**config.mk**
```make
export PLATFORM = ihp-sg13g2
export DESIGN_NAME = rwave_fifo_ctrl
export DESIGN_NICKNAME = d
export VERILOG_FILES = /design/src/rtl/rwave_fifo_ctrl.sv
export SDC_FILE = /design/constraint.sdc
export NUM_CORES = 1
export LEC_CHECK = 0
export BUFFER_PORTS_ARGS = -buffer_cell sg13g2_buf_1
export CORE_MARGIN = 22
export CORE_UTILIZATION = 61
export CTS_CLUSTER_DIAMETER = 80
export CTS_CLUSTER_SIZE = 6
export DETAILED_ROUTE_END_ITERATION = 6
export PLACE_DENSITY = 0.92
export SETUP_SLACK_MARGIN = 0.4
export SYNTH_ARGS = -nofsm -noshare
export SYNTH_HDL_FRONTEND = slang
export SYNTH_SLANG_ARGS = --single-unit
```
**constraint.sdc**
```tcl
create_clock -name clk -period 4.3 [get_ports clk]
set_input_delay 1.29 -clock clk [delete_from_list [all_inputs] [get_ports clk]]
set_output_delay 1.29 -clock clk [all_outputs]
set_load 0.02 [all_outputs]
```
**src/rtl/rwave_fifo_ctrl.sv**
```systemverilog
// Fill/drain sequencer for the R-wave dual sample FIFO (A/B, DEPTH words each).
// Latency: every output is registered, one cycle after the accepting edge. Backpressure: blk_ready, at most one block per 2 cycles.
// Optional sticky protocol-error flag built only when RWAVE_CTRL_ERR_EN is defined.
module rwave_fifo_ctrl #(
    parameter int DEPTH = 800,
    parameter int LANES = 8,
    parameter int PTR_W = 10
) (
    input  logic             clk,
    input  logic             Reset,
    input  logic             Enable,
    input  logic             start,
    input  logic             mode_par,
    input  logic             blk_valid,
    output logic             blk_ready,
    output logic             wr_en,
    output logic [PTR_W-1:0] wr_ptr,
    input  logic             req_a,
    input  logic             req_b,
    output logic             shift_a,
    output logic             shift_b,
    output logic [PTR_W-1:0] rd_cnt_a,
    output logic [PTR_W-1:0] rd_cnt_b,
    output logic             busy,
    output logic             done,
    output logic             err
);

    localparam logic [PTR_W-1:0] DEPTH_P = PTR_W'(DEPTH);
    localparam logic [PTR_W-1:0] LAST_P  = PTR_W'(DEPTH - LANES);
    localparam logic [PTR_W-1:0] LANES_P = PTR_W'(LANES);
    localparam logic [PTR_W-1:0] ONE_P   = PTR_W'(1);
    localparam logic [PTR_W-1:0] ZERO_P  = '0;

    typedef enum logic [1:0] {IDLE, FILL, DRAIN, DONE} state_t;

    state_t           state;
    logic             mode;
    logic             toggle;
    logic [PTR_W-1:0] ptr;
    logic             blk_acc;
    logic             acc_a;
    logic             acc_b;

    // toggle mirrors ~blk_ready in FILL and enforces the one-block-per-two-cycles cadence
    assign blk_acc = (state == FILL) && blk_valid && !toggle;
    assign acc_a   = (state == DRAIN) && req_a && (rd_cnt_a < DEPTH_P);
    assign acc_b   = (state == DRAIN) && mode && req_b && (rd_cnt_b < DEPTH_P);

    always_ff @(posedge clk or posedge Reset) begin
        if (Reset) begin
            state     <= IDLE;
            mode      <= 1'b0;
            toggle    <= 1'b0;
            ptr       <= ZERO_P;
            blk_ready <= 1'b0;
            wr_en     <= 1'b0;
            wr_ptr    <= ZERO_P;
            shift_a   <= 1'b0;
            shift_b   <= 1'b0;
            rd_cnt_a  <= ZERO_P;
            rd_cnt_b  <= ZERO_P;
            busy      <= 1'b0;
            done      <= 1'b0;
        end else begin
            wr_en   <= 1'b0;
            shift_a <= 1'b0;
            shift_b <= 1'b0;
            done    <= 1'b0;
            if (!Enable) begin
                state     <= IDLE;
                ptr       <= ZERO_P;
                toggle    <= 1'b0;
                blk_ready <= 1'b0;
                busy      <= 1'b0;
            end else begin
                case (state)
                    IDLE: begin
                        if (start) begin
                            mode      <= mode_par;
                            ptr       <= ZERO_P;
                            toggle    <= 1'b0;
                            rd_cnt_a  <= ZERO_P;
                            rd_cnt_b  <= ZERO_P;
                            blk_ready <= 1'b1;
                            busy      <= 1'b1;
                            state     <= FILL;
                        end
                    end
                    FILL: begin
                        if (blk_acc) begin
                            wr_en     <= 1'b1;
                            wr_ptr    <= ptr;
                            ptr       <= ptr + LANES_P;
                            toggle    <= 1'b1;
                            blk_ready <= 1'b0;
                            if (ptr == LAST_P) begin
                                state <= DRAIN;
                            end
                        end else begin
                            toggle    <= 1'b0;
                            blk_ready <= 1'b1;
                        end
                    end
                    DRAIN: begin
                        shift_a <= acc_a;
                        shift_b <= acc_b;
                        if (acc_a) begin
                            rd_cnt_a <= rd_cnt_a + ONE_P;
                        end
                        if (acc_b) begin
                            rd_cnt_b <= rd_cnt_b + ONE_P;
                        end
                        if ((rd_cnt_a == DEPTH_P) && (!mode || (rd_cnt_b == DEPTH_P))) begin
                            state <= DONE;
                            done  <= 1'b1;
                        end
                    end
                    DONE: begin
                        state <= IDLE;
                        busy  <= 1'b0;
                    end
                    default: begin
                        state <= IDLE;
                        busy  <= 1'b0;
                    end
                endcase
            end
        end
    end

`ifdef RWAVE_CTRL_ERR_EN
    logic err_evt;

    assign err_evt = ((state == FILL) && (req_a || req_b)) ||
                     ((state == DRAIN) && req_a && (rd_cnt_a == DEPTH_P)) ||
                     ((state == DRAIN) && req_b && (!mode || (rd_cnt_b == DEPTH_P)));

    always_ff @(posedge clk or posedge Reset) begin
        if (Reset) begin
            err <= 1'b0;
        end else if (Enable) begin
            if ((state == IDLE) && start) begin
                err <= 1'b0;
            end else if (err_evt) begin
                err <= 1'b1;
            end
        end
    end
`else
    assign err = 1'b0;
`endif

endmodule

```
; Word level (Yosys, flattened, before mapping)
; Cells that the tools add are included.
[totals]
output_inout_bits = 37
mem_bits_ro = 0
latch_bits = 0
ramBits = 0
input_bits = 8
ff_bits = 50
mem_count = 0
[classes]
n_div = 0
n_mux = 33
shifts = 0
bitwise = 0
addsub = 3
mul = 0
reduce_logical = 21
magnitude_cmp = 2
n_eq_ne = 15
[ops]
columns = operator, count
row1 = $pmux 10 s2, 3
row2 = $mux 10, 5
row3 = $eq 10x10->1 const B, 3
row4 = $add 10x1->10 const B, 2
row5 = $lt 10x10->1 const B, 2
row6 = $mux 1, 16
row7 = $reduce_and 4->1, 3
row8 = $add 10x4->10 const B, 1
row9 = $mux 2, 5
row10 = $reduce_and 3->1, 3
row11 = $logic_and 1x1->1, 8
row12 = $pmux 2 s4, 1
row13 = $ne 2x2->1 const B, 3
row14 = $ne 3x1->1 const B, 2
row15 = $ne 3x2->1 const B, 2
row16 = $ne 3x3->1 const B, 2
row17 = $pmux 1 s2, 3
row18 = $eq 2x2->1 const B, 2
row19 = $reduce_and 2->1, 2
row20 = $eq 2x1->1 const B, 1
row21 = $logic_not 1->1, 2
row22 = $logic_not 2->1, 1
row23 = $reduce_bool 2->1, 1
row24 = $logic_or 1x1->1, 1

; Depth between registers and ports, before layout
; Gate-level depths: netlist of run 1.
[logic_depth]
word_depth = 6
depth_mapped = 6
mapped_depth_nobuf = 4

; Worst setup path before layout of run 1
; No wires, ideal clock.
[synth_timing]
kind = input -> register
start = in Enable
end = reg wr_ptr[3]
arrival_ps = 1901
n_path_buf = 1
required_time_ps = 4178
setup_ps = 122
stages = 4
path_slack_ps = 2277
path_cell_list = inv_1 -> nor4_2 -> buf_4 -> mux2_1
[synth_via]
elab_chain_cells = 1
[synth_rtl]
columns = item, line
row1 = "start, declared", 11  ; input logic Enable,
row2 = $reduce_and 3->1 (no source line), --
row3 = "end signal, assigned", 93  ; wr_ptr <= ptr;
row4 = "end, declared", 17  ; output logic [PTR_W-1:0] wr_ptr,
; Every way passes these cells.
; A chain may end at the register's enable or synchronous reset.

; Final worst setup path of run 1
[layout_timing]
start = in Enable
end = reg rd_cnt_a[3]
[layout_via]
elab_chain_cells = 1
[layout_rtl]
columns = item, line
row1 = $reduce_and 4->1 (no source line), --
row2 = "end signal, assigned", 109  ; rd_cnt_a <= rd_cnt_a + ONE_P;
row3 = "end, declared", 22  ; output logic [PTR_W-1:0] rd_cnt_a,
; Every way passes these cells.

==> impl_metrics.csv, run 1 <==
group,metric,value,unit
clocking,worstSkewPairLatency,0.23,ns
pwr,leakage,156,nW
setup_path,crit_start,"Enable",
setup_path,cp.arrival,2.37,ns
global_routing,track_usage,7.33,%
routing,drt_iter0_drc,161,
finish,diodes,0,
timing,skew,0.00677,ns
setup_path,path_common_cell,"buf_1",
synthesis,synth_top_cell_by_area,"dfrbpq_1",
routing,wl_metal2,4.22,mm
floorplan,io_pins,45,
finish,multi_input_area,1970,um2
clocking,numCtsBuffers,9,
worst_hold_path,min_to,"blk_ready$_DFFE_PP0P_",
timing,hold_viol_final,0,
pwr,power_density,160,nW/um2
synthesis,yosysSeqAreaShare,48.8,%
routing,vias_per_cell,6.59,
synthesis,synth_cell_type_count,32,
finish,nFillCells,359,
setup_path,ff2ff_setup_slack,2.91,ns
floorplan,well_tap_count,0,
clocking,cts_tree,"built",
setup_path,crit_fanout,8,
clocking,clk_path_buf_depth,2,
place,place_area,4710,um2
floorplan,dieArea,16700,um2
worst_hold_path,hp-start,"blk_ready$_DFFE_PP0P_",
timing,slew_headroom,87.7,%
synthesis,synthesis.area,4420,um2
routing,drtAntennaViolNets,0,
timing,setup_violations,0,
setup_path,r2r_start,"state[0]$_DFFE_PP0P_",
setup_path,cp.required,4.41,ns
place,place.gp.congestion,0.503,
pwr,ir_drop,1.36,mV
setup_path,max_stage_delay,0.23,ns
synthesis,synth_area_leaders,"dfrbpq_1 49%, mux2_1 5.3%, o21ai_1 4.9%, nand2_1 3.9%, nand3_1 3.7%",
floorplan,start_util,62.5,%
run_status,status,"finished, final reports clean",
clocking,path_clk_slew,0.05,ns
floorplan,core,7070,um2
floorplan,row_count,22,
global_routing,grt_overflow_total,0,
routing,drc,0,
timing,rsz0062_at_grt,"false",
timing,tightestPinTransition,0.308,ns
timing,min_period_over_period,52.5,%
floorplan,chipHeight,129,um
synthesis,syn_inst,275,
finish,drive_above_1_share,4.50,%
setup_path,criticalPathCategory,"in -> reg",
global_routing,antenna_found_initial,0,
finish,final_cell_area,4870,um2
place,dp_hpwl,6.55,mm
timing,drv_fanout,0,
setup_path,path_cells,"buf_1 > buf_1 > nor2b_2 > nand2b_1 > buf_1 > nor4_1 > o21ai_1",
setup_path,cp.depth,7,
clocking,postCtsHoldBufs,0,
worst_hold_path,holdPathStages,2,
routing,first_pass_iters,4,
setup_path,cpMaxStageDelayCell,"nand2b_1",
synthesis,synth.avg_cell_area,16.1,um2
pwr,report.power.total,0.777,mW
setup_path,worstSetupStartpointType,"input pin",
setup_path,r2r_end,"wr_ptr[3]$_DFFE_PP0P_",
timing,max_freq,0.443,GHz
global_routing,grt_max_degree,9,
setup_path,worst_setup_path_end_kind,"register",
synthesis,synth_ff_type,"dfrbpq_1",
timing,finalMaxSlewViolations,0,
worst_hold_path,hold_class,"reg -> reg",
clocking,root_buffer,"buf_4",
clocking,clock_sinks,44,
finish,area.growth.synth_to_final,10.2,%
clocking,cts_setup_buffers,0,
run,cap_viol_max_count,0,
synthesis,yosysWarningCount,1,
synthesis,ys_ff_latch,44,
synthesis,yosysTopAreaCellShare,48.8,%
routing,wl_metal3,3.68,mm
finish,layout.nets,339,
clocking,cts_max_level,3,
routing,routed_wl,8.39,mm
setup_path,path_delay_family,"simple AND/OR/NAND/NOR gates",
place,portBuffers,40,
global_routing,grt_pass1_vias,2149,
timing,period_needed,2.26,ns
routing,via_count,2196,
clocking,post_cts_resized,0,
timing,final.setup.tns,0,ns
finish,regArea,2160,um2
setup_path,r2r_cells,5,
routing,wl_per_cell,25.2,um
global_routing,grt_pass1_wl,13.5,mm
routing,wl_metal4,474,um
floorplan,die_x,129,um
setup_path,path_buf_inv,3,
[report_power, final]
group	internal, mW	switching (mW)
Sequential	0.560	0.00473
Combinational	0.0135	0.0272
Clock	0.0797	0.0917
[cell usage after synthesis (3+ instances only)]
cell type	n
nor4_1	5
or4_1	10
nand2b_1	10
nand2_1	24
nor2_1	14
nand3_1	18
buf_1	10
and4_1	3
o21ai_1	24
dfrbpq_1	44
inv_1	25
nand3b_1	3
mux2_1	13
nand4_1	13
a221oi_1	3
nor3_1	4
nor2b_1	3
and2_1	12
a22oi_1	7
a21o_1	6
a21oi_1	7
buf_2	3
[cell type report]
cell class | count | area share, %
Inverter | 26 | 2.95
Clock inverter | 4 | 0.447
Multi-Input combinational cell | 189 | 40.5
Timing Repair Buffer | 57 | 8.50
Clock buffer | 9 | 2.68
Sequential cell | 44 | 44.3
Tie cell | 4 | 0.597
[per-stage QoR]
stage | setup slack [ns] | utilization, % | instances | hold slack (ns)
4_1_cts | 2.06 | 68.9 | 333 | 0.312
2_1_floorplan | 2.03 | - | 278 | 0.300
5_1_grt | 1.97 | 68.9 | 333 | 0.325
6_report | 2.04 | 68.9 | 333 | 0.310
3_5_place_dp | 1.81 | 66.7 | 320 | 0.294
3_3_place_gp | 1.86 | 66.7 | 320 | 0.297
[state kept, by name, summed over array words and instances, names as in the netlist]
name	cells
rd_cnt_a	10
rd_cnt_b	10
ptr	7
wr_ptr	7
state	2
blk_ready	1
busy	1
done	1
mode	1
shift_a	1
shift_b	1
toggle	1
wr_en	1
[logic make-up after synthesis]
family	synth area share (%)
other cells	0.164
buf+inv	6.37
compound gates	10.8
flops	48.8
mux	5.34
simple gates	28.5
[cells in the final DEF, fill, tap and decap left out, types with 3 or more instances in the layout]
master	instances
buf_4	9
nor2_1	14
nor2b_1	3
nand3_1	18
and4_1	3
nand3b_1	3
nand4_1	13
or4_1	10
mux2_1	13
o21ai_1	24
a221oi_1	3
nand2_1	24
a21o_1	6
dfrbpq_1	44
inv_1	29
nor3_1	4
nand2b_1	10
tielo	4
a21oi_1	7
nor4_1	5
and2_1	12
a22oi_1	7
buf_1	57
[metal layers]
layer / global-route usage [%] / share of wire, %
Metal2: 19.3 / 50
Metal3: 11.0 / 44
Metal4: 0.146 / 5.7
Metal5: 0 / 0.16
[worst max path at each step]
stage,to,slack [ns]
final,rd_cnt_a[3]$_DFFE_PP0P_,2.04
after global routing,rd_cnt_a[3]$_DFFE_PP0P_,1.97
after CTS,rd_cnt_a[3]$_DFFE_PP0P_,2.06
after detailed placement,rd_cnt_a[3]$_DFFE_PP0P_,1.81
after global placement,rd_cnt_a[3]$_DFFE_PP0P_,1.86
after floorplan,blk_ready$_DFFE_PP0P_,2.03
[tightest hold or removal path, cell delays in order (launching register included)]
cell      delay, ns
dfrbpq_1       0.18
inv_1          0.03
a221oi_1       0.06
Note: power is estimated with default switching activity, not from simulation.
==> inputs of run 2 (changes only) <==
--- a/config.mk
+++ b/config.mk
@@ -5,13 +5,14 @@
 export SDC_FILE = /design/constraint.sdc
 export NUM_CORES = 1
 export LEC_CHECK = 0
+export ABC_AREA = 1
 export BUFFER_PORTS_ARGS = -buffer_cell sg13g2_buf_1
 export CORE_MARGIN = 22
-export CORE_UTILIZATION = 61
+export CORE_UTILIZATION = 55
 export CTS_CLUSTER_DIAMETER = 80
 export CTS_CLUSTER_SIZE = 6
 export DETAILED_ROUTE_END_ITERATION = 6
-export PLACE_DENSITY = 0.92
+export PLACE_DENSITY = 0.86
 export SETUP_SLACK_MARGIN = 0.4
 export SYNTH_ARGS = -nofsm -noshare
 export SYNTH_HDL_FRONTEND = slang
==> constraint.sdc (replaced) <==
create_clock -name clk -period 2.3 [get_ports clk]
set_input_delay 0.69 -clock clk [delete_from_list [all_inputs] [get_ports clk]]
set_output_delay 0.69 -clock clk [all_outputs]
set_load 0.02 [all_outputs]
==> run 2 against run 1 <==
Compared with the run above: critical path type unchanged; largest power group unchanged; design area fell by 9.7%; sequential share of layout area increased by 4.7 points; via count down 18%; cell count is 5.1% lower; sequential power is 130% higher; worst setup slack got worse by 1.2 ns; largest cell class unchanged.
==> impl_metrics.csv, run 2 <==
group,metric,value,unit
synthesis,synth_comb_area_leader,"simple AND/OR/NAND/NOR gates",
pwr,p_comb_share,22.1,%
clocking,clk_path_buf_depth,2,
finish,biggestRegsByFlops,"rd_cnt_a x10, rd_cnt_b x10",
global_routing,track_usage,6.18,%
pwr,p_sw,0.541,mW
timing,setup_violations,0,
timing,final.setup.tns,0,ns
clocking,cts_tree,"built",
timing,min_period_over_period,63.3,%
finish,layout.nets,322,
place,place.gp.congestion,0.487,
clocking,post_cts_resized,0,
floorplan,io_pins,45,
synthesis,synth-simple-area-share,24.4,%
finish,area.growth.synth_to_final,12.9,%
synthesis,synth_cell_type_count,24,
routing,wl_per_cell,22.3,um
clocking,clock_sinks,44,
synthesis,ys_top_cells_by_count,"44 x dfrbpq_1, 39 x inv_1, 29 x nand2_1, 26 x a21oi_1, 26 x nor2_1",
synthesis,synth_ff_type,"dfrbpq_1",
timing,period_needed,1.46,ns
run,cap_viol_max_count,0,
clocking,cts_max_level,3,
timing,slew_headroom,91.2,%
routing,drc,0,
synthesis,synth_compound_area_share,11.4,%
finish,regArea,2160,um2
place,place_area,4240,um2
floorplan,chipHeight,128,um
global_routing,metal4_usage,0,%
synthesis,synth_mux_area_share,0.932,%
pwr,ir_drop,5.72,mV
timing,max_freq,0.687,GHz
routing,first_pass_iters,4,
routing,drt_iter0_drc,87,
floorplan,dieArea,16400,um2
synthesis,yosysSeqAreaShare,55.3,%
global_routing,grt_pass1_wl,11.2,mm
setup_path,crit_fanout,7,
floorplan,die_x,128,um
finish,fin_cells,316,
clocking,cts_setup_buffers,0,
place,placed_cells,303,
routing,via_count,1811,
finish,layout_common_cells,"49 x buf_1, 44 x dfrbpq_1, 43 x inv_1",
floorplan,well_tap_count,0,
pwr,clkPwrFrac,15.3,%
finish,nFillCells,387,
synthesis,syn_inst,255,
timing,hold_ws,0.293,ns
finish,multi_input_area,1430,um2
timing,skew,0.00431,ns
clocking,root_buffer,"buf_4",
timing,drv_fanout,0,
run_status,status,"finished, final reports clean",
synthesis,synth.avg_cell_area,15.3,um2
synthesis,synthXorXnorAreaFrac,0,%
floorplan,core,6990,um2
pwr,power.internal,1.53,mW
place,dp_hpwl,5.63,mm
global_routing,grt_pass1_vias,1811,
global_routing,use_metal2,16.8,%
routing,drtAntennaViolNets,0,
timing,finalMaxSlewViolations,0,
routing,vias_per_cell,5.73,
place,portBuffers,40,
timing,tightestPinTransition,0.222,ns
setup_path,cp.required,2.39,ns
global_routing,grt-busiest-layer,"Metal2",
global_routing,grt_overflow_total,0,
setup_path,cp.arrival,1.55,ns
finish,final_common_cell,"buf_1",
clocking,numCtsBuffers,9,
setup_path,worst_setup_path_end_kind,"register",
floorplan,start_util,55.8,%
synthesis,yosysTopAreaCellShare,55.3,%
synthesis,synth_area_leaders,"dfrbpq_1 55%, a21oi_1 6.1%, inv_1 5.4%, nand2_1 5.4%, nor2_1 4.8%",
timing,hold_viol_final,0,
setup_path,criticalPathCategory,"in -> reg",
pwr,leakage,175,nW
finish,final_cell_area,4400,um2
clocking,worstSkewPairLatency,0.22,ns
synthesis,synth_top_cell_by_area,"dfrbpq_1",
synthesis,yosysWarningCount,1,
clocking,postCtsHoldBufs,0,
global_routing,antenna_found_initial,0,
routing,routed_wl,7.03,mm
synthesis,post-synth-top-count-cell,"dfrbpq_1",
finish,diodes,0,
synthesis,synthesis.area,3900,um2
pwr,report.power.total,2.07,mW
pwr,power_density,472,nW/um2
floorplan,row_count,22,
clocking,path_clk_slew,0.04,ns
pwr,switching_share,26.1,%
global_routing,grtUsagemetal3,8.94,%
global_routing,grt_max_degree,9,
worst_hold_path,hold_class,"reg -> reg",
pwr,pwr-share-seq,62.6,%
synthesis,ys_ff_latch,44,
timing,rsz0062_at_grt,"false",
setup_path,worstSetupStartpointType,"input pin",
finish,drive_above_1_share,10.8,%
[run 2: final cells by class]
type	count	area share, %
flip-flops and latches	44	49.0
multi-input cells	159	32.5
repair buffers	49	8.09
inverters	47	6.23
clock buffers	9	2.97
tie cells	4	0.660
clock inverters	4	0.495
[run 2: per-stage QoR]
stage          worst slack [ns]  util [%]
2_1_floorplan             0.634         -
3_3_place_gp              0.694      60.8
3_5_place_dp              0.628      60.8
4_1_cts                   0.859      62.9
5_1_grt                   0.735      62.9
6_report                  0.845      62.9
[run 2: cell families (layout without fill, tap and decap cells)]
kind of cell	Yosys count	count (layout)
and+or+nand+nor	109	109
buffers and inverters	51	109
AOI/OAI and AO/OA	48	48
DFF	44	44
muxes	2	2
other	1	4
[run 2: worst paths after layout]
| check | startpoint | endpoint | slack, ns | cells past startpoint |
|---|---|---|---|---|
| min in group asynchronous | Reset | ptr[9]$_DFFE_PP0P_ | 0.89 | 3 |
| max | Enable | rd_cnt_b[5]$_DFFE_PP0P_ | 0.84 | 9 |
| min reg2reg | wr_ptr[3]$_DFFE_PP0P_ | wr_ptr[3]$_DFFE_PP0P_ | 0.29 | 2 |
| max reg2reg | rd_cnt_b[0]$_DFFE_PP0P_ | rd_cnt_b[9]$_DFFE_PP0P_ | 1.08 | 8 |
| max in group asynchronous | Reset | rd_cnt_a[9]$_DFFE_PP0P_ | 1.10 | 4 |
| min | wr_ptr[3]$_DFFE_PP0P_ | wr_ptr[3]$_DFFE_PP0P_ | 0.29 | 2 |
[run 2: worst max-delay path: stages]
cell and delay, ns:
buf_1 0.06, inv_2 0.06, nor2_2 0.09, inv_1 0.04
a21oi_1 0.12, nand2_2 0.14, nor2_2 0.17, nand3b_1 0.13
o21ai_1 0.06
[run 2: power by group through the flow]
| stage | sequential [mW] | clock [mW] | combinational [mW] |
|---|---|---|---|
| final | 1.30 | 0.317 | 0.459 |
| after global routing | 1.31 | 0.354 | 0.514 |
| after CTS | 1.30 | 0.326 | 0.464 |
| after detailed placement | 1.31 | 0 | 0.463 |
| after global placement | 1.31 | 0 | 0.448 |
| after floorplan | 1.36 | 0 | 0.260 |
[run 2: metal layers]
metal	routed length, um	part of all wire [%]
Metal2	3910	56
Metal3	2950	42
Metal4	176	2.5
Metal5	0	0
==> inputs of run 3 (changes only) <==
==> constraint.sdc (replaced) <==
create_clock -name clk -period 1.5 [get_ports clk]
set_input_delay 0.45 -clock clk [delete_from_list [all_inputs] [get_ports clk]]
set_output_delay 0.45 -clock clk [all_outputs]
set_load 0.02 [all_outputs]
==> run 3 against run 2 <==
Compared with the run above: design area up 10%; utilization up 6.4 points; combinational power up 86%; largest cell class unchanged.
==> impl_metrics.csv, run 3 (synthesis gave the netlist of run 2 again) <==
group,metric,value,unit
clocking,path_clk_slew,0.05,ns
routing,wl_metal2,4.12,mm
clocking,worstSkewPairLatency,0.23,ns
finish,diodes,0,
setup_path,cp.arrival,1.24,ns
global_routing,grt_pass1_vias,1820,
worst_hold_path,min_to,"wr_ptr[9]$_DFFE_PP0P_",
floorplan,well_tap_count,0,
routing,wl_per_cell,21.1,um
worst_hold_path,hp-start,"wr_ptr[9]$_DFFE_PP0P_",
pwr,ir_drop,6.94,mV
global_routing,grt_pass1_wl,10.9,mm
finish,drive_above_1_share,21.8,%
global_routing,grt_overflow_total,0,
finish,area.growth.synth_to_final,24.4,%
timing,tightestPinTransition,0.220,ns
setup_path,cp.required,1.62,ns
finish,fin_cells,353,
setup_path,criticalPathCategory,"reg -> reg",
timing,hold_ws,0.289,ns
floorplan,row_count,22,
floorplan,io_pins,45,
place,portBuffers,40,
setup_path,crit_fanout,4,
clocking,numCtsBuffers,9,
routing,wl_metal4,301,um
timing,setup_violations,0,
routing,drc,0,
floorplan,dieArea,16400,um2
clocking,clock_sinks,44,
timing,rsz0062_at_grt,"true",
clocking,root_buffer,"buf_4",
timing,period_needed,1.13,ns
floorplan,chipHeight,128,um
place,placed_cells,304,
global_routing,grt_max_degree,9,
finish,layout.nets,359,
setup_path,worstSetupStartpointType,"register",
setup_path,ff2ff_setup_slack,0.37,ns
run,cap_viol_max_count,0,
floorplan,die_x,128,um
setup_path,r2r_end,"rd_cnt_a[9]$_DFFE_PP0P_",
routing,wl_metal3,3.04,mm
clocking,cts_tree,"built",
pwr,leakage,162,nW
setup_path,r2r_cells,8,
floorplan,core,6990,um2
place,place_area,4300,um2
finish,nFillCells,325,
setup_path,worst_setup_path_end_kind,"register",
timing,finalMaxSlewViolations,0,
timing,slew_headroom,91.2,%
routing,via_count,1966,
setup_path,r2r_start,"rd_cnt_a[2]$_DFFE_PP0P_",
worst_hold_path,holdPathStages,2,
run_status,status,"finished, final reports clean",
pwr,report.power.total,3.33,mW
clocking,cts_max_level,3,
routing,drt_iter0_drc,150,
routing,first_pass_iters,4,
timing,hold_viol_final,0,
routing,vias_per_cell,5.57,
floorplan,start_util,55.8,%
finish,biggestRegsByFlops,"rd_cnt_a x10, rd_cnt_b x10",
timing,fin_ws,0.373,ns
place,dp_slack,0.0494,ns
timing,drv_fanout,0,
timing,final.setup.tns,0,ns
pwr,power_density,686,nW/um2
finish,layout_common_cells,"77 x buf_1, 39 x inv_1, 36 x dfrbpq_1",
routing,drtAntennaViolNets,0,
place,dp_hpwl,5.33,mm
worst_hold_path,hold_class,"reg -> reg",
global_routing,track_usage,6.06,%
timing,min_period_over_period,75.1,%
global_routing,antenna_found_initial,0,
clocking,clk_path_buf_depth,2,
finish,final_cell_area,4840,um2
finish,final_common_cell,"buf_1",
timing,skew,0.00608,ns
routing,routed_wl,7.46,mm
finish,fin_util,69.4,%
timing,max_freq,0.887,GHz
place,place.gp.congestion,0.498,
==> run 3: cell count changes in the layout (fill, tap and decap cells not counted), moves of 7 or more <==
cell / previous run / this run
dfrbpq_1: 44 / 36
nand2_2: 6 / 14
nor2_1: 26 / 16
dfrbpq_2: 0 / 8
buf_1: 49 / 77
nand2_1: 29 / 21
buf_2: 0 / 7
nor2_2: 7 / 17
==> run 3: worst max path at each step <==
stage / startpoint / endpoint / slack, ns / depth (start not counted)
floorplan: Enable / ptr[7]$_DFFE_PP0P_ / 0.36 / 8
global placement: Enable / rd_cnt_b[5]$_DFFE_PP0P_ / 0.09 / 9
detailed placement: Enable / rd_cnt_b[7]$_DFFE_PP0P_ / 0.05 / 9
CTS: Enable / rd_cnt_a[8]$_DFFE_PP0P_ / 0.39 / 9
global route: rd_cnt_a[0]$_DFFE_PP0P_ / rd_cnt_a[9]$_DFFE_PP0P_ / 0.29 / 9
finish: rd_cnt_a[2]$_DFFE_PP0P_ / rd_cnt_a[9]$_DFFE_PP0P_ / 0.37 / 8
==> run 3: metal layers <==
| layer | part of all wire [%] | vias to the layer above | global-route usage, % |
|---|---|---|---|
| Metal1 | - | 1041 | - |
| Metal2 | 55 | 867 | 16.5 |
| Metal3 | 41 | 58 | 8.79 |
| Metal4 | 4.0 | 0 | 0 |
| Metal5 | 0 | - | 0 |
==> run 3: what timing repair did <==
action | in CTS | in global routing
pin swaps | 5 | 21
hold buffers | 0 | 0
endpoints found under the hold margin | 0 | 0
resized for setup | 4 | 36
endpoints found under the setup margin | 28 | 32
setup buffers | 12 | 24
==> run 3: final cells by class <==
cell class	instances	area, um2	area share [%]
Clock inverter	4	21.8	0.449
Sequential cell	44	2170	44.8
Tie cell	4	29.0	0.599
Clock buffer	9	131	2.70
Inverter	47	316	6.52
Timing Repair Buffer	86	660	13.6
Multi-Input combinational cell	159	1520	31.3
==> run 3: where the power goes <==
group	total, mW	internal (mW)	switching (mW)
sequential	2.00	1.91	0.0912
combinational	0.852	0.310	0.542
clock	0.477	0.228	0.249
==> run 3: critical path: stages (launching register included) <==
cell,delay (ns)
dfrbpq_1,0.21
nor2b_2,0.13
nand3_1,0.12
nor3_2,0.15
nand3_1,0.18
nand2_1,0.09
nand2_2,0.06
nand2_1,0.04
nand2_1,0.04
